### src/rtl/multicycle_ctrl.sv
// Multi-cycle control sequencer for the 8-bit accumulator datapath.
// Holds the instruction register and the memory data register, drives the
// datapath strobes and PC write enable, handshakes with data memory and
// traps on ALU overflow or memory timeout.
//
// state   | meaning
// --------+-------------------------------------------------------------
// IDLE    | waiting for start
// FETCH   | latch inst_in into ir
// DECODE  | one decode cycle; HALT encoding parks the sequencer
// EXEC    | ALU operation, jump, or branch/memory setup
// BRWAIT  | branch flag now registered; select PC source and write PC
// MEM     | data-memory request outstanding, timeout counter running
// WB      | write load data back to the accumulator file
// HALT    | HALT executed; only rst leaves
// ERR     | overflow or memory timeout trapped; only rst leaves
module multicycle_ctrl #(
  parameter bit          TRAP_OVF    = 1'b1,
  parameter int unsigned MEM_TIMEOUT = 15
) (
  input  logic       clk,
  input  logic       rst,
  input  logic       start,
  input  logic [8:0] inst_in,
  input  logic       overflow,
  input  logic       BranchFlag,
  input  logic       mem_ready,
  input  logic [7:0] mem_rdata,
  output logic [8:0] ir,
  output logic [7:0] read_data_q,
  output logic       MemToReg,
  output logic       PcSrc,
  output logic       ALUSrc,
  output logic       RegWrite,
  output logic       Jump,
  output logic       PcWrite,
  output logic [2:0] ALUControl,
  output logic [2:0] AccControl,
  output logic       mem_req,
  output logic       mem_we,
  output logic       halted,
  output logic       err,
  output logic [15:0] retired
);

  typedef enum logic [3:0] {
    S_IDLE, S_FETCH, S_DECODE, S_EXEC, S_BRWAIT, S_MEM, S_WB, S_HALT, S_ERR
  } state_t;

  localparam logic [2:0] OP_ADD  = 3'b000;
  localparam logic [2:0] OP_SUB  = 3'b001;
  localparam logic [2:0] OP_AND  = 3'b010;
  localparam logic [2:0] OP_BEQ  = 3'b011;
  localparam logic [2:0] OP_ADDI = 3'b100;
  localparam logic [2:0] OP_LW   = 3'b101;
  localparam logic [2:0] OP_SW   = 3'b110;
  localparam logic [2:0] OP_J    = 3'b111;

  localparam logic [2:0] ALU_ADD = 3'b010;
  localparam logic [2:0] ALU_SUB = 3'b110;
  localparam logic [2:0] ALU_AND = 3'b000;

  localparam logic [8:0] HALT_INST = 9'h1FF;
  localparam logic [7:0] TMO_LIMIT = 8'(MEM_TIMEOUT);

  state_t     state, state_nxt;
  logic [7:0] tmo_cnt;
  logic [7:0] tmo_next;
  logic [2:0] op;
  logic       alu_src_dec;
  logic [2:0] alu_ctl_dec;
  logic       ovf_trap;

  assign op       = ir[8:6];
  assign tmo_next = tmo_cnt + 8'd1;

  // ALU operand/operation decode shared by EXEC and MEM (address held stable)
  always_comb begin
    alu_src_dec = (op == OP_ADDI) || (op == OP_LW) || (op == OP_SW);
    if (op == OP_SUB || op == OP_BEQ) alu_ctl_dec = ALU_SUB;
    else if (op == OP_AND)            alu_ctl_dec = ALU_AND;
    else                              alu_ctl_dec = ALU_ADD;
  end

  // AND cannot overflow, so only the arithmetic opcodes can trap
  assign ovf_trap = TRAP_OVF && overflow && (op != OP_AND);

  // Next-state and strobe decode from state and ir
  always_comb begin
    state_nxt  = state;
    MemToReg   = 1'b0;
    PcSrc      = 1'b0;
    ALUSrc     = 1'b0;
    RegWrite   = 1'b0;
    Jump       = 1'b0;
    PcWrite    = 1'b0;
    ALUControl = 3'b000;
    mem_req    = 1'b0;
    mem_we     = 1'b0;
    case (state)
      S_IDLE:   if (start) state_nxt = S_FETCH;
      S_FETCH:  state_nxt = S_DECODE;
      S_DECODE: state_nxt = (ir == HALT_INST) ? S_HALT : S_EXEC;
      S_EXEC: begin
        ALUSrc     = alu_src_dec;
        ALUControl = alu_ctl_dec;
        case (op)
          OP_ADD, OP_SUB, OP_AND, OP_ADDI: begin
            if (ovf_trap) begin
              state_nxt = S_ERR;
            end else begin
              RegWrite  = 1'b1;
              PcWrite   = 1'b1;
              state_nxt = S_FETCH;
            end
          end
          OP_BEQ: state_nxt = S_BRWAIT;
          OP_J: begin
            Jump      = 1'b1;
            PcWrite   = 1'b1;
            state_nxt = S_FETCH;
          end
          default: state_nxt = S_MEM;
        endcase
      end
      S_BRWAIT: begin
        PcSrc     = BranchFlag;
        PcWrite   = 1'b1;
        state_nxt = S_FETCH;
      end
      S_MEM: begin
        ALUSrc     = alu_src_dec;
        ALUControl = alu_ctl_dec;
        mem_req    = 1'b1;
        mem_we     = (op == OP_SW);
        if (mem_ready) begin
          if (op == OP_SW) begin
            PcWrite   = 1'b1;
            state_nxt = S_FETCH;
          end else begin
            state_nxt = S_WB;
          end
        end else if (tmo_next == TMO_LIMIT) begin
          state_nxt = S_ERR;
        end
      end
      S_WB: begin
        MemToReg  = 1'b1;
        RegWrite  = 1'b1;
        PcWrite   = 1'b1;
        state_nxt = S_FETCH;
      end
      default: state_nxt = state;
    endcase
  end

  assign AccControl = RegWrite ? ir[5:3] : 3'b000;
  assign halted     = (state == S_HALT);
  assign err        = (state == S_ERR);

  // State, IR, MDR, memory timeout counter and retired-instruction count
  always_ff @(posedge clk) begin
    if (rst) begin
      state       <= S_IDLE;
      ir          <= 9'd0;
      read_data_q <= 8'd0;
      tmo_cnt     <= 8'd0;
      retired     <= 16'd0;
    end else begin
      state <= state_nxt;
      if (state == S_FETCH) ir <= inst_in;
      if (state == S_MEM) begin
        if (mem_ready) begin
          tmo_cnt <= 8'd0;
          if (op == OP_LW) read_data_q <= mem_rdata;
        end else begin
          tmo_cnt <= tmo_next;
        end
      end
      if (PcWrite) retired <= retired + 16'd1;
    end
  end

endmodule
### config.mk
export PLATFORM = ihp-sg13g2
export DESIGN_NAME = multicycle_ctrl
export DESIGN_NICKNAME = d
export VERILOG_FILES = /design/src/rtl/multicycle_ctrl.sv
export SDC_FILE = /design/constraint.sdc
export NUM_CORES = 1
export LEC_CHECK = 0
export ABC_AREA = 1
export BUFFER_PORTS_ARGS = -buffer_cell sg13g2_buf_2
export CORE_MARGIN = 25
export CORE_UTILIZATION = 40
export CTS_BUF_LIST = sg13g2_buf_8
export DETAILED_ROUTE_END_ITERATION = 7
export PLACE_DENSITY = 0.7
export SYNTH_ARGS = -nofsm -noshare
export SYNTH_HDL_FRONTEND = slang
export SYNTH_SLANG_ARGS = --single-unit
### constraint.sdc
create_clock -name clk -period 1.5 [get_ports clk]
set_input_delay 0.3 -clock clk [delete_from_list [all_inputs] [get_ports clk]]
set_output_delay 0.3 -clock clk [all_outputs]
set_load 0.01 [all_outputs]
Word level (Yosys, flattened, before mapping)

Index checks and enable logic that the tools add are counted.

$add $sub $neg: 2
Equality and inequality tests: 20
Multiplexer cells: 27
Reductions and logical operators: 12

Operators by type and width:

| kind                                                                   | number |
|---|---|
| 4-bit one-hot mux with 6 select lines                                  | 1 |
| 16-bit by 1-bit adder with 16-bit output (second input constant)       | 1 |
| 4-bit by 3-bit equality test with 1-bit output (second input constant) | 4 |
| 4-bit 2-to-1 mux                                                       | 4 |
| 3-bit 2-to-1 mux                                                       | 5 |
| 3-bit equality test (second input constant)                            | 4 |
| 4-bit one-hot mux with 3 select lines                                  | 1 |
| 1-bit 2-to-1 mux                                                       | 11 |
| 9-bit equality test (second input constant)                            | 1 |
| 8-bit by 1-bit adder with 8-bit output (second input constant)         | 1 |
| 4-bit by 2-bit equality test with 1-bit output (second input constant) | 2 |
| 8-bit by 4-bit equality test with 1-bit output (second input constant) | 1 |
| 8-bit 2-to-1 mux                                                       | 1 |
| 3-bit by 2-bit equality test with 1-bit output (second input constant) | 2 |
| 3-bit AND reduction                                                    | 2 |
| 6-bit nonzero test                                                     | 1 |
| 4-bit by 1-bit equality test with 1-bit output (second input constant) | 1 |
| 4-bit equality test (second input constant)                            | 1 |
| 4-bit zero test                                                        | 1 |
| 1-bit one-hot mux with 2 select lines                                  | 2 |
| 2-bit OR reduction                                                     | 2 |
| 4-bit OR reduction                                                     | 1 |
| 3-bit by 1-bit equality test with 1-bit output (second input constant) | 1 |
| 3-bit zero test                                                        | 1 |
| other kinds (7)                                                        | 9 |

Flip-flop bits (word level): 45
Input bits: 23
Output and inout port bits: 49
Word-level logic and storage cells: 66

Logic depth before layout (Yosys ltp)

Gate-level depths: netlist of run 1.

Depth after elaboration: 6
Gate-level depth with buffers: 14
Mapped depth without buffers: 13

Worst setup path before layout of run 1

Ideal clock, no wire load.

Path type: flip-flop to flip-flop
From: register state[1]
To: register retired[15]
Library setup time: 120 ps
Arrival time: 1304 ps
Required time: 1380 ps
Slack: 76 ps
Cell stages (with the launch flop): 14
Buffers on the path: 1
Period minus slack after synthesis: 1424 ps
Cell sequence: dfrbpq_1 -> inv_1 -> nand2_2 -> nor2_2 -> inv_2 -> nor2b_2 -> nand2_2 -> nand3_1 -> buf_4 -> nand4_1 -> nor3_2 -> nand2_2 -> nand2b_2 -> nor2b_2

Longest elaborated chain between the ends: 3
Elaborated cells on any way between the ends: 6
Those cells by class: 4 x eq/ne; 1 x mux; 1 x reduce/logical

RTL lines:

| element                                        | RTL line | source |
|---|---|---|
| from (decl)                                    | 66       | `state_t state, state_nxt;` |
| from (signal assigned)                         | 170      | `state <= state_nxt;` |
| 4-bit by 3-bit equality test with 1-bit output | 100      | `case (state)` |
| 2-bit OR reduction (no source line)            | -        |  |
| 1-bit one-hot mux with 3 select lines (*)      | 100      |  |
| named net PcWrite                              | 36       | `output logic PcWrite,` |
| to (signal assigned)                           | 180      | `if (PcWrite) retired <= retired + 16'd1;` |
| to (decl)                                      | 43       | `output logic [15:0] retired` |

The timed path passes the listed nets; every way through them passes the cells marked *.
A chain may end at the register's enable or synchronous reset.

Worst setup path after layout of run 1

From: register state[0]
To: register retired[15]

Longest elaborated chain between the ends: 3
Elaborated cells on any way between the ends: 6
Those cells by class: 4 x eq/ne; 1 x mux; 1 x reduce/logical

RTL lines:

| element                                        | RTL line |
|---|---|
| 4-bit by 3-bit equality test with 1-bit output | 100 |
| 2-bit OR reduction (no source line)            | - |
| 1-bit one-hot mux with 3 select lines (*)      | 100 |

Mark *: on every way between the ends. The rest lies on a longest branch, timed or not.

==> results of run 1 <==
worst register-to-register path: cells and delay by family, from the launching register on:
family | cells | stage delay (ns)
DFF | 1 | 0.22
and+or+nand+nor | 10 | 1.10
layout by cell type (no fill, tap or decap):
cell / netlist / routed
and3_1: 5 / 5
nor2_2: 2 / 7
nor2_1: 25 / 20
nand2b_2: 2 / 2
nor2b_1: 6 / 5
nand3_1: 11 / 11
nor2b_2: 2 / 3
a22oi_1: 4 / 4
a21oi_1: 38 / 38
dfrbpq_1: 45 / 38
nand2b_1: 3 / 3
and2_1: 6 / 6
buf_8: 1 / 9
nand2_1: 31 / 25
dfrbpq_2: 0 / 7
inv_2: 1 / 5
o21ai_1: 26 / 26
inv_4: 1 / 1
nor4_1: 4 / 4
tielo: 1 / 1
nand3b_1: 2 / 2
nor3_1: 15 / 13
nand2_2: 6 / 12
buf_2: 1 / 72
xnor2_1: 3 / 3
nand4_1: 3 / 3
inv_1: 38 / 37
tiehi: 1 / 45
nor3_2: 1 / 3
buf_1: 9 / 39
worst paths after layout:
path	from	endpoint	cells past startpoint
worst min register to register	read_data_q[6]	read_data_q[6]	2
worst max register to register	state[0]	retired[15]	10
worst max-delay path	state[0]	retired[15]	10
worst min-delay path	read_data_q[6]	read_data_q[6]	2
power breakdown:
part / internal, µW / switching (µW)
sequential: 1730 / 52.3
clock: 447 / 317
combinational: 141 / 209
total: 2320 / 579
cell families (layout without fill, tap and decap cells):
| logic type | Yosys count | in the layout | share of synthesized area (%) |
|---|---|---|---|
| buf+inv | 52 | 163 | 7.80 |
| simple gates | 124 | 124 | 25.5 |
| flops | 45 | 45 | 51.0 |
| compound gates | 68 | 68 | 14.4 |
| other cells | 2 | 46 | 0.336 |
| xor+xnor | 3 | 3 | 1.01 |
routing by layer:
metal   share of wire [%]  vias up  GRT usage, %
Metal5                  0        -             0
Metal4                4.1        0         0.288
Metal3                 38       61          8.15
Metal2                 58     1040          15.4
Metal1                  -     1264             -
sequential cells by signal, indices dropped and copies added, names as in the netlist:
| signal | flops |
|---|---|
| ir | 9 |
| state | 4 |
| tmo_cnt | 8 |
| retired | 16 |
| read_data_q | 8 |
what timing repair did:
| item | 4_1_cts | 5_1_grt |
|---|---|---|
| pin swaps | 0 | 12 |
| setup endpoints to repair | 2 | 16 |
| gates resized for setup | 0 | 27 |
| setup buffers | 3 | 17 |
per-stage QoR:
step / TNS (ns) / hold WS [ns]
global route: -0.0348 / 0.308
finish: 0 / 0.283
detailed placement: -0.00268 / 0.280
CTS: 0 / 0.289
global placement: 0 / 0.277
floorplan: 0 / 0.291
area by class of cell:
type	count	area, µm²
inverters	40	232
repair buffers	111	936
clock buffers	9	212
tie cells	46	334
clock inverters	3	16.3
fillers	641	4760
flip-flops and latches	45	2220
multi-input cells	195	1830
==> out/metrics.yaml, run 1 <==
die_x_um: 154
clock_latency_ns: 0.17
place_ws_ns: -0.00268
synth_cell_types: 30
cts_buffer_depth: 2
taps: 0
reg2reg_slack_ns: 0.07
cts_root_buffer: "buf_8"
wire_per_inst_um: 22.5
metal3WireLength_um: 3860
synth_seq_cells: 45
h-tree-depth: 3
synthTopCellsByArea: "dfrbpq_1, a21oi_1, o21ai_1"
synth_common_cells: "dfrbpq_1, a21oi_1, inv_1"
layout.nets: 471
ios: 72
maxSlewHeadroom_pct: 90.4
hpwlAfterDp_um: 8020
grt_pass1_vias: 2289
antenna_found_initial: 0
start_kind: "flip-flop"
syn2layout_area_growth_pct: 33.5
start_util_pct: 41.1
routed_via_density: 5.27
drt-metal2-wl_um: 5830
grt_max_degree: 9
crit_family: "simple AND/OR/NAND/NOR gates"
tightest_slew_ns: 0.240
cts_buffers: 9
p_per_area_nw_per_um2: 501
grt_pass1_wl_um: 15200
synth_area_leader_cell: "dfrbpq_1"
total_leakage_power_uw: 0.319
slew_violations: 0
crit_path_end_kind: "flip-flop"
peakVddDrop_uv: 9690
place_congestion: 0.508
drv_fanout: 0
critPathMaxFanout: 6
routed-via-count: 2365
total_power_uw: 2890
status: "finished clean"
final_cells: 449
synth-warning-count: 1
place_area_um2: 5320
firstDrtPassIters: 4
cp_data_required_time_ns: 1.55
drc: 0
synth.avg_cell_area_um2: 14.7
drt_iter0_drc: 158
crit_chain: "nand2_2 -> nand2b_2 -> nor2_2 -> nand2_2 -> nand3_1 -> nand4_1 -> nor3_2 -> nand2_2 -> nand2b_2 -> nor2b_2"
stdcell_area_um2: 5780
portBuffers: 70
grt_overflow_total: 0
yosysMostFrequentCell: "dfrbpq_1"
synthCells: 294
place_inst: 417
slowest_delay_ns: 0.22
worst_path_most_repeated_cell: "nand2_2"
setup_viol: 0
arrival_ns: 1.48
die_area_um2: 23700
finalWorstSetupSlack_ns: 0.0707
critical-path-slowest-cell: "dfrbpq_2"
period_minus_slack_ns: 1.43
worstSetupPathType: "flip-flop to flip-flop"
fp.coreArea_um2: 10500
syn_area_um2: 4330
cp.buffers_inverters: 0
ctsHoldBuffers: 0
postRouteAntennaNets: 0
n_antenna_cell: 0
finClkSkew_ns: 0.00385
wl_metal4_um: 416
max_freq_mhz: 700
drive_gt1_share_pct: 26.9
period_share_pct: 95.3
cts_tree: "done"
hold_class: "flip-flop to flip-flop"
final_util_pct: 54.8
totalWireLength_um: 10100
clock-sinks: 45
hold_viol: 0
row_count: 27
die_h_um: 154
synth_seq_area_share_pct: 51.0
grt_use_total_pct: 5.74
path_clk_slew_ns: 0.03
max_cap_violations: 0
synth_top_area_share_pct: 51.0
synth-main-ff-cell: "dfrbpq_1"
No activity file was read; power rests on OpenSTA's default activity.
==> run 2: changes to the inputs <==
--- a/config.mk
+++ b/config.mk
@@ -11,7 +11,7 @@
 export CORE_UTILIZATION = 40
 export CTS_BUF_LIST = sg13g2_buf_8
 export DETAILED_ROUTE_END_ITERATION = 7
-export PLACE_DENSITY = 0.7
+export PLACE_DENSITY_LB_ADDON = 0.05
 export SYNTH_ARGS = -nofsm -noshare
 export SYNTH_HDL_FRONTEND = slang
 export SYNTH_SLANG_ARGS = --single-unit
==> out/metrics.yaml, run 2 (synthesis gave the netlist of run 1 again) <==
rr_worst_depth: 12  # was 10
largest-register: "retired"  # unchanged
ios: 72  # unchanged
grt_pass1_wl_um: 14000  # was 15200 µm
final_common_cell: "buf_2"  # unchanged
reg.largest.list: "retired (16), ir (9)"  # unchanged
crit_chain: "nand2_2 -> nor2_2 -> inv_2 -> nor2b_2 -> nand2_2 -> nand3_1 -> buf_1 -> nand4_1 -> nor3_2 -> nand2_2 -> nand2b_2 -> nor2b_2"  # was nand2_2 -> nand2b_2 -> nor2_2 -> nand2_2 -> nand3_1 -> nand4_1 -> nor3_2 -> nand2_2 -> nand2b_2 -> nor2b_2
crit_family: "simple AND/OR/NAND/NOR gates"  # unchanged
grt_pass1_vias: 2229  # was 2289
start_util_pct: 41.1  # unchanged
hold_path_depth: 2  # unchanged
place_congestion: 0.521  # was 0.508
drv_fanout: 0  # unchanged
maxSlewHeadroom_pct: 91.8  # was 90.4%
clock-sinks: 45  # unchanged
worstSetupPathType: "flip-flop to flip-flop"  # unchanged
peakVddDrop_uv: 6860  # was 9690 µV
die_area_um2: 23700  # unchanged
rr_endpoint: "retired[15]"  # unchanged
critical-path-slowest-cell: "dfrbpq_1"  # was dfrbpq_2
max_freq_mhz: 717  # was 700 MHz
period_share_pct: 93.0  # was 95.3%
start_kind: "flip-flop"  # unchanged
clkPwrFrac_pct: 26.4  # about the same
clock_latency_ns: 0.17  # about the same
drt-metal2-wl_um: 5540  # was 5830 µm
finClkSkew_ns: 0.00279  # was 0.00385 ns
routed-via-count: 2219  # was 2365
totalWireLength_um: 9390  # was 10100 µm
layout.nets: 464  # was 471
antenna_found_initial: 0  # unchanged
row_count: 27  # unchanged
place_area_um2: 5310  # was 5320 µm²
final_util_pct: 54.0  # was 54.8%
die_h_um: 154  # unchanged
n_antenna_cell: 0  # unchanged
cts_buffers: 9  # unchanged
reg2reg_slack_ns: 0.11  # was 0.07 ns
drive_gt1_share_pct: 24.9  # was 26.9%
slew_violations: 0  # unchanged
grt_max_degree: 9  # unchanged
wire_per_inst_um: 21.2  # was 22.5 µm
die_x_um: 154  # unchanged
critPathMaxFanout: 4  # was 6
metal3WireLength_um: 3730  # was 3860 µm
hold_viol: 0  # unchanged
total_leakage_power_uw: 0.316  # was 0.319 µW
cts_buffer_depth: 2  # unchanged
hpwlAfterDp_um: 7710  # was 8020 µm
firstDrtPassIters: 4  # unchanged
place_inst: 416  # was 417
crit_path_end_kind: "flip-flop"  # unchanged
worst_path_most_repeated_cell: "nand2_2"  # unchanged
p_sw_uw: 554  # was 579 µW
drt_iter0_drc: 114  # was 158
largest_reg_flops: 16  # unchanged
stdcell_area_um2: 5690  # was 5780 µm²
switching_share_pct: 19.4  # was 20.0%
cts_root_buffer: "buf_8"  # unchanged
finalSetupTns_ns: 0  # unchanged
slowest_delay_ns: 0.23  # was 0.22 ns
ctsHoldBuffers: 0  # unchanged
routed_via_density: 5.02  # was 5.27
cts_tree: "done"  # unchanged
grt_overflow_total: 0  # unchanged
setup_viol: 0  # unchanged
taps: 0  # unchanged
final_cells: 442  # was 449
combPwrFrac_pct: 11.5  # was 12.1%
postRouteAntennaNets: 0  # unchanged
path_clk_slew_ns: 0.03  # about the same
worst_hold_path.endpoint: "read_data_q[3]"  # was read_data_q[6]
h-tree-depth: 3  # unchanged
fp.coreArea_um2: 10500  # unchanged
drc: 0  # unchanged
period_minus_slack_ns: 1.39  # was 1.43 ns
place_ws_ns: 0.0590  # was -0.00268 ns
finalWorstSetupSlack_ns: 0.106  # was 0.0707 ns
arrival_ns: 1.45  # was 1.48 ns
syn2layout_area_growth_pct: 31.6  # was 33.5%
wl_metal4_um: 118  # was 416 µm
worstHoldStart: "read_data_q[3]"  # was read_data_q[6]
portBuffers: 70  # unchanged
max_cap_violations: 0  # unchanged
hold_class: "flip-flop to flip-flop"  # unchanged
p_seq_share_pct: 62.1  # was 61.5%
tightest_slew_ns: 0.206  # was 0.240 ns
p_per_area_nw_per_um2: 502  # was 501 nW/µm²
cp.buffers_inverters: 2  # was 0
grt_use_total_pct: 5.28  # was 5.74%
cp_data_required_time_ns: 1.55  # about the same
status: "finished clean"  # unchanged
final_cell_mix: "buf_2, tiehi, inv_1, dfrbpq_1, a21oi_1"  # was buf_2, tiehi, buf_1, a21oi_1, dfrbpq_1
p_int_uw: 2300  # was 2320 µW
r2r_start: "state[2]"  # was state[0]
-- run 2: cell count changes in the layout (fill, tap and decap cells not counted), sizes merged --
cell  change
buf       -7
-- run 2: cell type report --
| class | count | area, µm² |
|---|---|---|
| Multi-Input combinational cell | 195 | 1810 |
| Inverter | 40 | 225 |
| Fill cell | 663 | 4840 |
| Clock buffer | 9 | 212 |
| Tie cell | 46 | 334 |
| Timing Repair Buffer | 104 | 884 |
| Sequential cell | 45 | 2210 |
| Clock inverter | 3 | 16.3 |
-- run 2: power by group through the flow --
stage	Combinational [µW]	Sequential [µW]	Clock [µW]
2_1_floorplan	186	1780	0
3_3_place_gp	307	1780	0
3_5_place_dp	306	1780	0
4_1_cts	307	1770	779
5_1_grt	374	1780	830
6_report	328	1780	754
-- run 2: worst reg2reg max path: stages, from the launching register on --
cell	delay, ns
dfrbpq_1	0.23
nand2_2	0.10
nor2_2	0.09
inv_2	0.04
nor2b_2	0.06
nand2_2	0.06
nand3_1	0.08
buf_1	0.09
nand4_1	0.16
nor3_2	0.17
nand2_2	0.09
nand2b_2	0.03
nor2b_2	0.08
-- run 2: timing repair --
item | 4_1_cts | 5_1_grt
setup buffers | 0 | 14
setup endpoints to repair | 0 | 17
gates resized for setup | 0 | 16
-- run 2: how the worst max path moves through the flow --
stage | from | to | slack [ns] | cells after the start
after global placement | state[1] | retired[15] | 0.1 | 10
after floorplan | state[1] | retired[15] | 0.08 | 13
after detailed placement | state[1] | retired[8] | 0.06 | 11
final | state[2] | retired[15] | 0.11 | 12
after CTS | state[1] | PcWrite | 0.004 | 7
after global routing | state[3] | PcWrite | -0.04 | 8
-- run 2: through the flow --
step                hold slack, ns  power (µW)
global placement             0.275        2090
floorplan                    0.291        1970
CTS                          0.287        2850
global route                 0.297        2990
detailed placement           0.278        2090
finish                       0.284        2860
-- run 2: per-layer routing --
layer   part of all wire [%]  up-vias  GRT usage, %
Metal1                     -     1248             -
Metal2                    59      953          14.0
Metal3                    40       18          7.87
Metal4                   1.3        0             0
Metal5                     0        -             0
==> run 3: changes to the inputs <==
--- a/config.mk
+++ b/config.mk
@@ -8,7 +8,7 @@
 export ABC_AREA = 1
 export BUFFER_PORTS_ARGS = -buffer_cell sg13g2_buf_2
 export CORE_MARGIN = 25
-export CORE_UTILIZATION = 40
+export CORE_UTILIZATION = 25
 export CTS_BUF_LIST = sg13g2_buf_8
 export DETAILED_ROUTE_END_ITERATION = 7
 export PLACE_DENSITY_LB_ADDON = 0.05
==> out/metrics.yaml, run 3 (synthesis gave the netlist of run 1 again) <==
status: "finished clean"  # unchanged
hold_class: "flip-flop to flip-flop"  # unchanged
grt_pass1_wl_um: 15600  # was 14000 µm
maxSlewHeadroom_pct: 88.1  # was 91.8%
grt_pass1_vias: 2270  # was 2229
setup_viol: 0  # unchanged
layout.nets: 467  # was 464
total_power_uw: 2890  # was 2860 µW
cts_tree: "done"  # unchanged
routed_via_density: 4.88  # was 5.02
die_area_um2: 33000  # was 23700 µm²
cts_buffer_depth: 2  # unchanged
finClkSkew_ns: 0.00571  # was 0.00279 ns
stdcell_area_um2: 5750  # was 5690 µm²
drt-metal2-wl_um: 6160  # was 5540 µm
grt_overflow_total: 0  # unchanged
worst_path_most_repeated_cell: "nand2_2"  # unchanged
clock-sinks: 45  # unchanged
peakVddDrop_uv: 2720  # was 6860 µV
tightest_slew_ns: 0.298  # was 0.206 ns
p_per_area_nw_per_um2: 503  # was 502 nW/µm²
p_int_uw: 2310  # was 2300 µW
start_kind: "flip-flop"  # unchanged
routed-via-count: 2171  # was 2219
crit_family: "simple AND/OR/NAND/NOR gates"  # unchanged
p_sw_uw: 579  # was 554 µW
start_util_pct: 25.7  # was 41.1%
final_cells: 445  # was 442
largest_reg_flops: 16  # unchanged
critPathMaxFanout: 4  # unchanged
portBuffers: 70  # unchanged
combPwrFrac_pct: 12.0  # was 11.5%
totalWireLength_um: 10400  # was 9390 µm
die_h_um: 182  # was 154 µm
switching_share_pct: 20.0  # was 19.4%
fillers: 1179  # was 663
slew_violations: 0  # unchanged
total_leakage_power_uw: 0.705  # was 0.316 µW
drive_gt1_share_pct: 27.0  # was 24.9%
slowest_delay_ns: 0.19  # was 0.23 ns
drt_iter0_drc: 96  # was 114
metal3WireLength_um: 4210  # was 3730 µm
place_area_um2: 5390  # was 5310 µm²
period_minus_slack_ns: 1.39  # about the same
n_antenna_cell: 0  # unchanged
p_seq_share_pct: 61.3  # was 62.1%
rsz0062_at_grt: "true"
place_inst: 427  # was 416
clock_latency_ns: 0.18  # was 0.17 ns
path_clk_slew_ns: 0.03  # about the same
place_congestion: 0.504  # was 0.521
reg.largest.list: "retired (16), ir (9)"  # unchanged
crit_chain: "buf_2 -> inv_2 -> nand3_1 -> nand2_2 -> nand2_2 -> nand3_1 -> buf_2 -> nand4_1 -> nor3_2 -> nand2_2 -> nand2b_2 -> nor2b_2"  # was nand2_2 -> nor2_2 -> inv_2 -> nor2b_2 -> nand2_2 -> nand3_1 -> buf_1 -> nand4_1 -> nor3_2 -> nand2_2 -> nand2b_2 -> nor2b_2
clkPwrFrac_pct: 26.7  # was 26.4%
postRouteAntennaNets: 0  # unchanged
grt_use_total_pct: 4.30  # was 5.28%
worstSetupPathType: "flip-flop to flip-flop"  # unchanged
final_cell_mix: "buf_2, tiehi, dfrbpq_1, inv_1, a21oi_1"  # was buf_2, tiehi, inv_1, dfrbpq_1, a21oi_1
drv_fanout: 0  # unchanged
largest-register: "retired"  # unchanged
fp.coreArea_um2: 16800  # was 10500 µm²
period_share_pct: 92.6  # was 93.0%
critical-path-slowest-cell: "dfrbpq_2"  # was dfrbpq_1
wl_metal4_um: 39  # was 118 µm
final_common_cell: "buf_2"  # unchanged
h-tree-depth: 3  # unchanged
crit_path_end_kind: "flip-flop"  # unchanged
max_cap_violations: 0  # unchanged
ios: 72  # unchanged
max_freq_mhz: 720  # was 717 MHz
row_count: 34  # was 27
wire_per_inst_um: 23.4  # was 21.2 µm
syn2layout_area_growth_pct: 32.8  # was 31.6%
hpwlAfterDp_um: 8630  # was 7710 µm
cts_root_buffer: "buf_8"  # unchanged
cp.buffers_inverters: 3  # was 2
drc: 0  # unchanged
hold_viol: 0  # unchanged
cp_data_required_time_ns: 1.56  # was 1.55 ns
firstDrtPassIters: 4  # unchanged
cts_buffers: 9  # unchanged
die_x_um: 182  # was 154 µm
grt_max_degree: 9  # unchanged
antenna_found_initial: 0  # unchanged
arrival_ns: 1.45  # about the same
taps: 0  # unchanged
## run 3: power groups by stage
stage	logic (µW)	clock network (µW)	registers, µW
3_5_place_dp	332	0	1780
6_report	348	771	1770
3_3_place_gp	335	0	1780
5_1_grt	394	852	1780
2_1_floorplan	186	0	1780
4_1_cts	336	806	1760
## run 3: metrics by stage
step	setup slack (ns)	TNS, ns	utilization, %	hold WS [ns]
after detailed placement	0.0908	0	32.0	0.278
after CTS	0.0142	0	33.5	0.287
final	0.111	0	34.1	0.283
after global placement	0.119	0	32.0	0.277
after floorplan	0.0763	0	-	0.291
after global routing	-0.00705	-0.0105	34.1	0.303
## run 3: final cells by class
class / instances / area, µm² / share of cell area [%]
tie: 46 / 334 / 5.81
inverter: 40 / 230 / 4.01
sequential: 45 / 2220 / 38.6
timing repair buffer: 107 / 913 / 15.9
clock buffer: 9 / 212 / 3.69
clock inverter: 3 / 16.3 / 0.284
multi-input combinational: 195 / 1830 / 31.8
## run 3: final timing paths
| check | startpoint | endpoint | slack [ns] | depth (start not counted) |
|---|---|---|---|---|
| worst max register to register | ir[8] | retired[15] | 0.11 | 12 |
| worst min-delay path | read_data_q[4] | read_data_q[4] | 0.28 | 2 |
| worst min register to register | read_data_q[4] | read_data_q[4] | 0.28 | 2 |
| worst max-delay path | ir[8] | retired[15] | 0.11 | 12 |
## run 3: timing repair
item,CTS,global route
setup buffers,2,4
pin swaps,0,5
hold buffers,0,0
endpoints found under the setup margin,4,15
gates resized for setup,1,24
cloned,0,0
## run 3: per-layer routing
layer / global-route usage (%) / part of all wire [%] / vias up
Metal5: 0 / 0 / -
Metal4: 0 / 0.37 / 0
Metal3: 6.43 / 40 / 7
Metal2: 11.3 / 59 / 904
Metal1: - / - / 1260
## run 3: worst register-to-register path, stage by stage, from the launching register on
cell      delay, ns
dfrbpq_2       0.19
buf_2          0.09
inv_2          0.04
nand3_1        0.10
nand2_2        0.07
nand2_2        0.07
nand3_1        0.06
buf_2          0.10
nand4_1        0.15
nor3_2         0.18
nand2_2        0.09
nand2b_2       0.04
nor2b_2        0.09
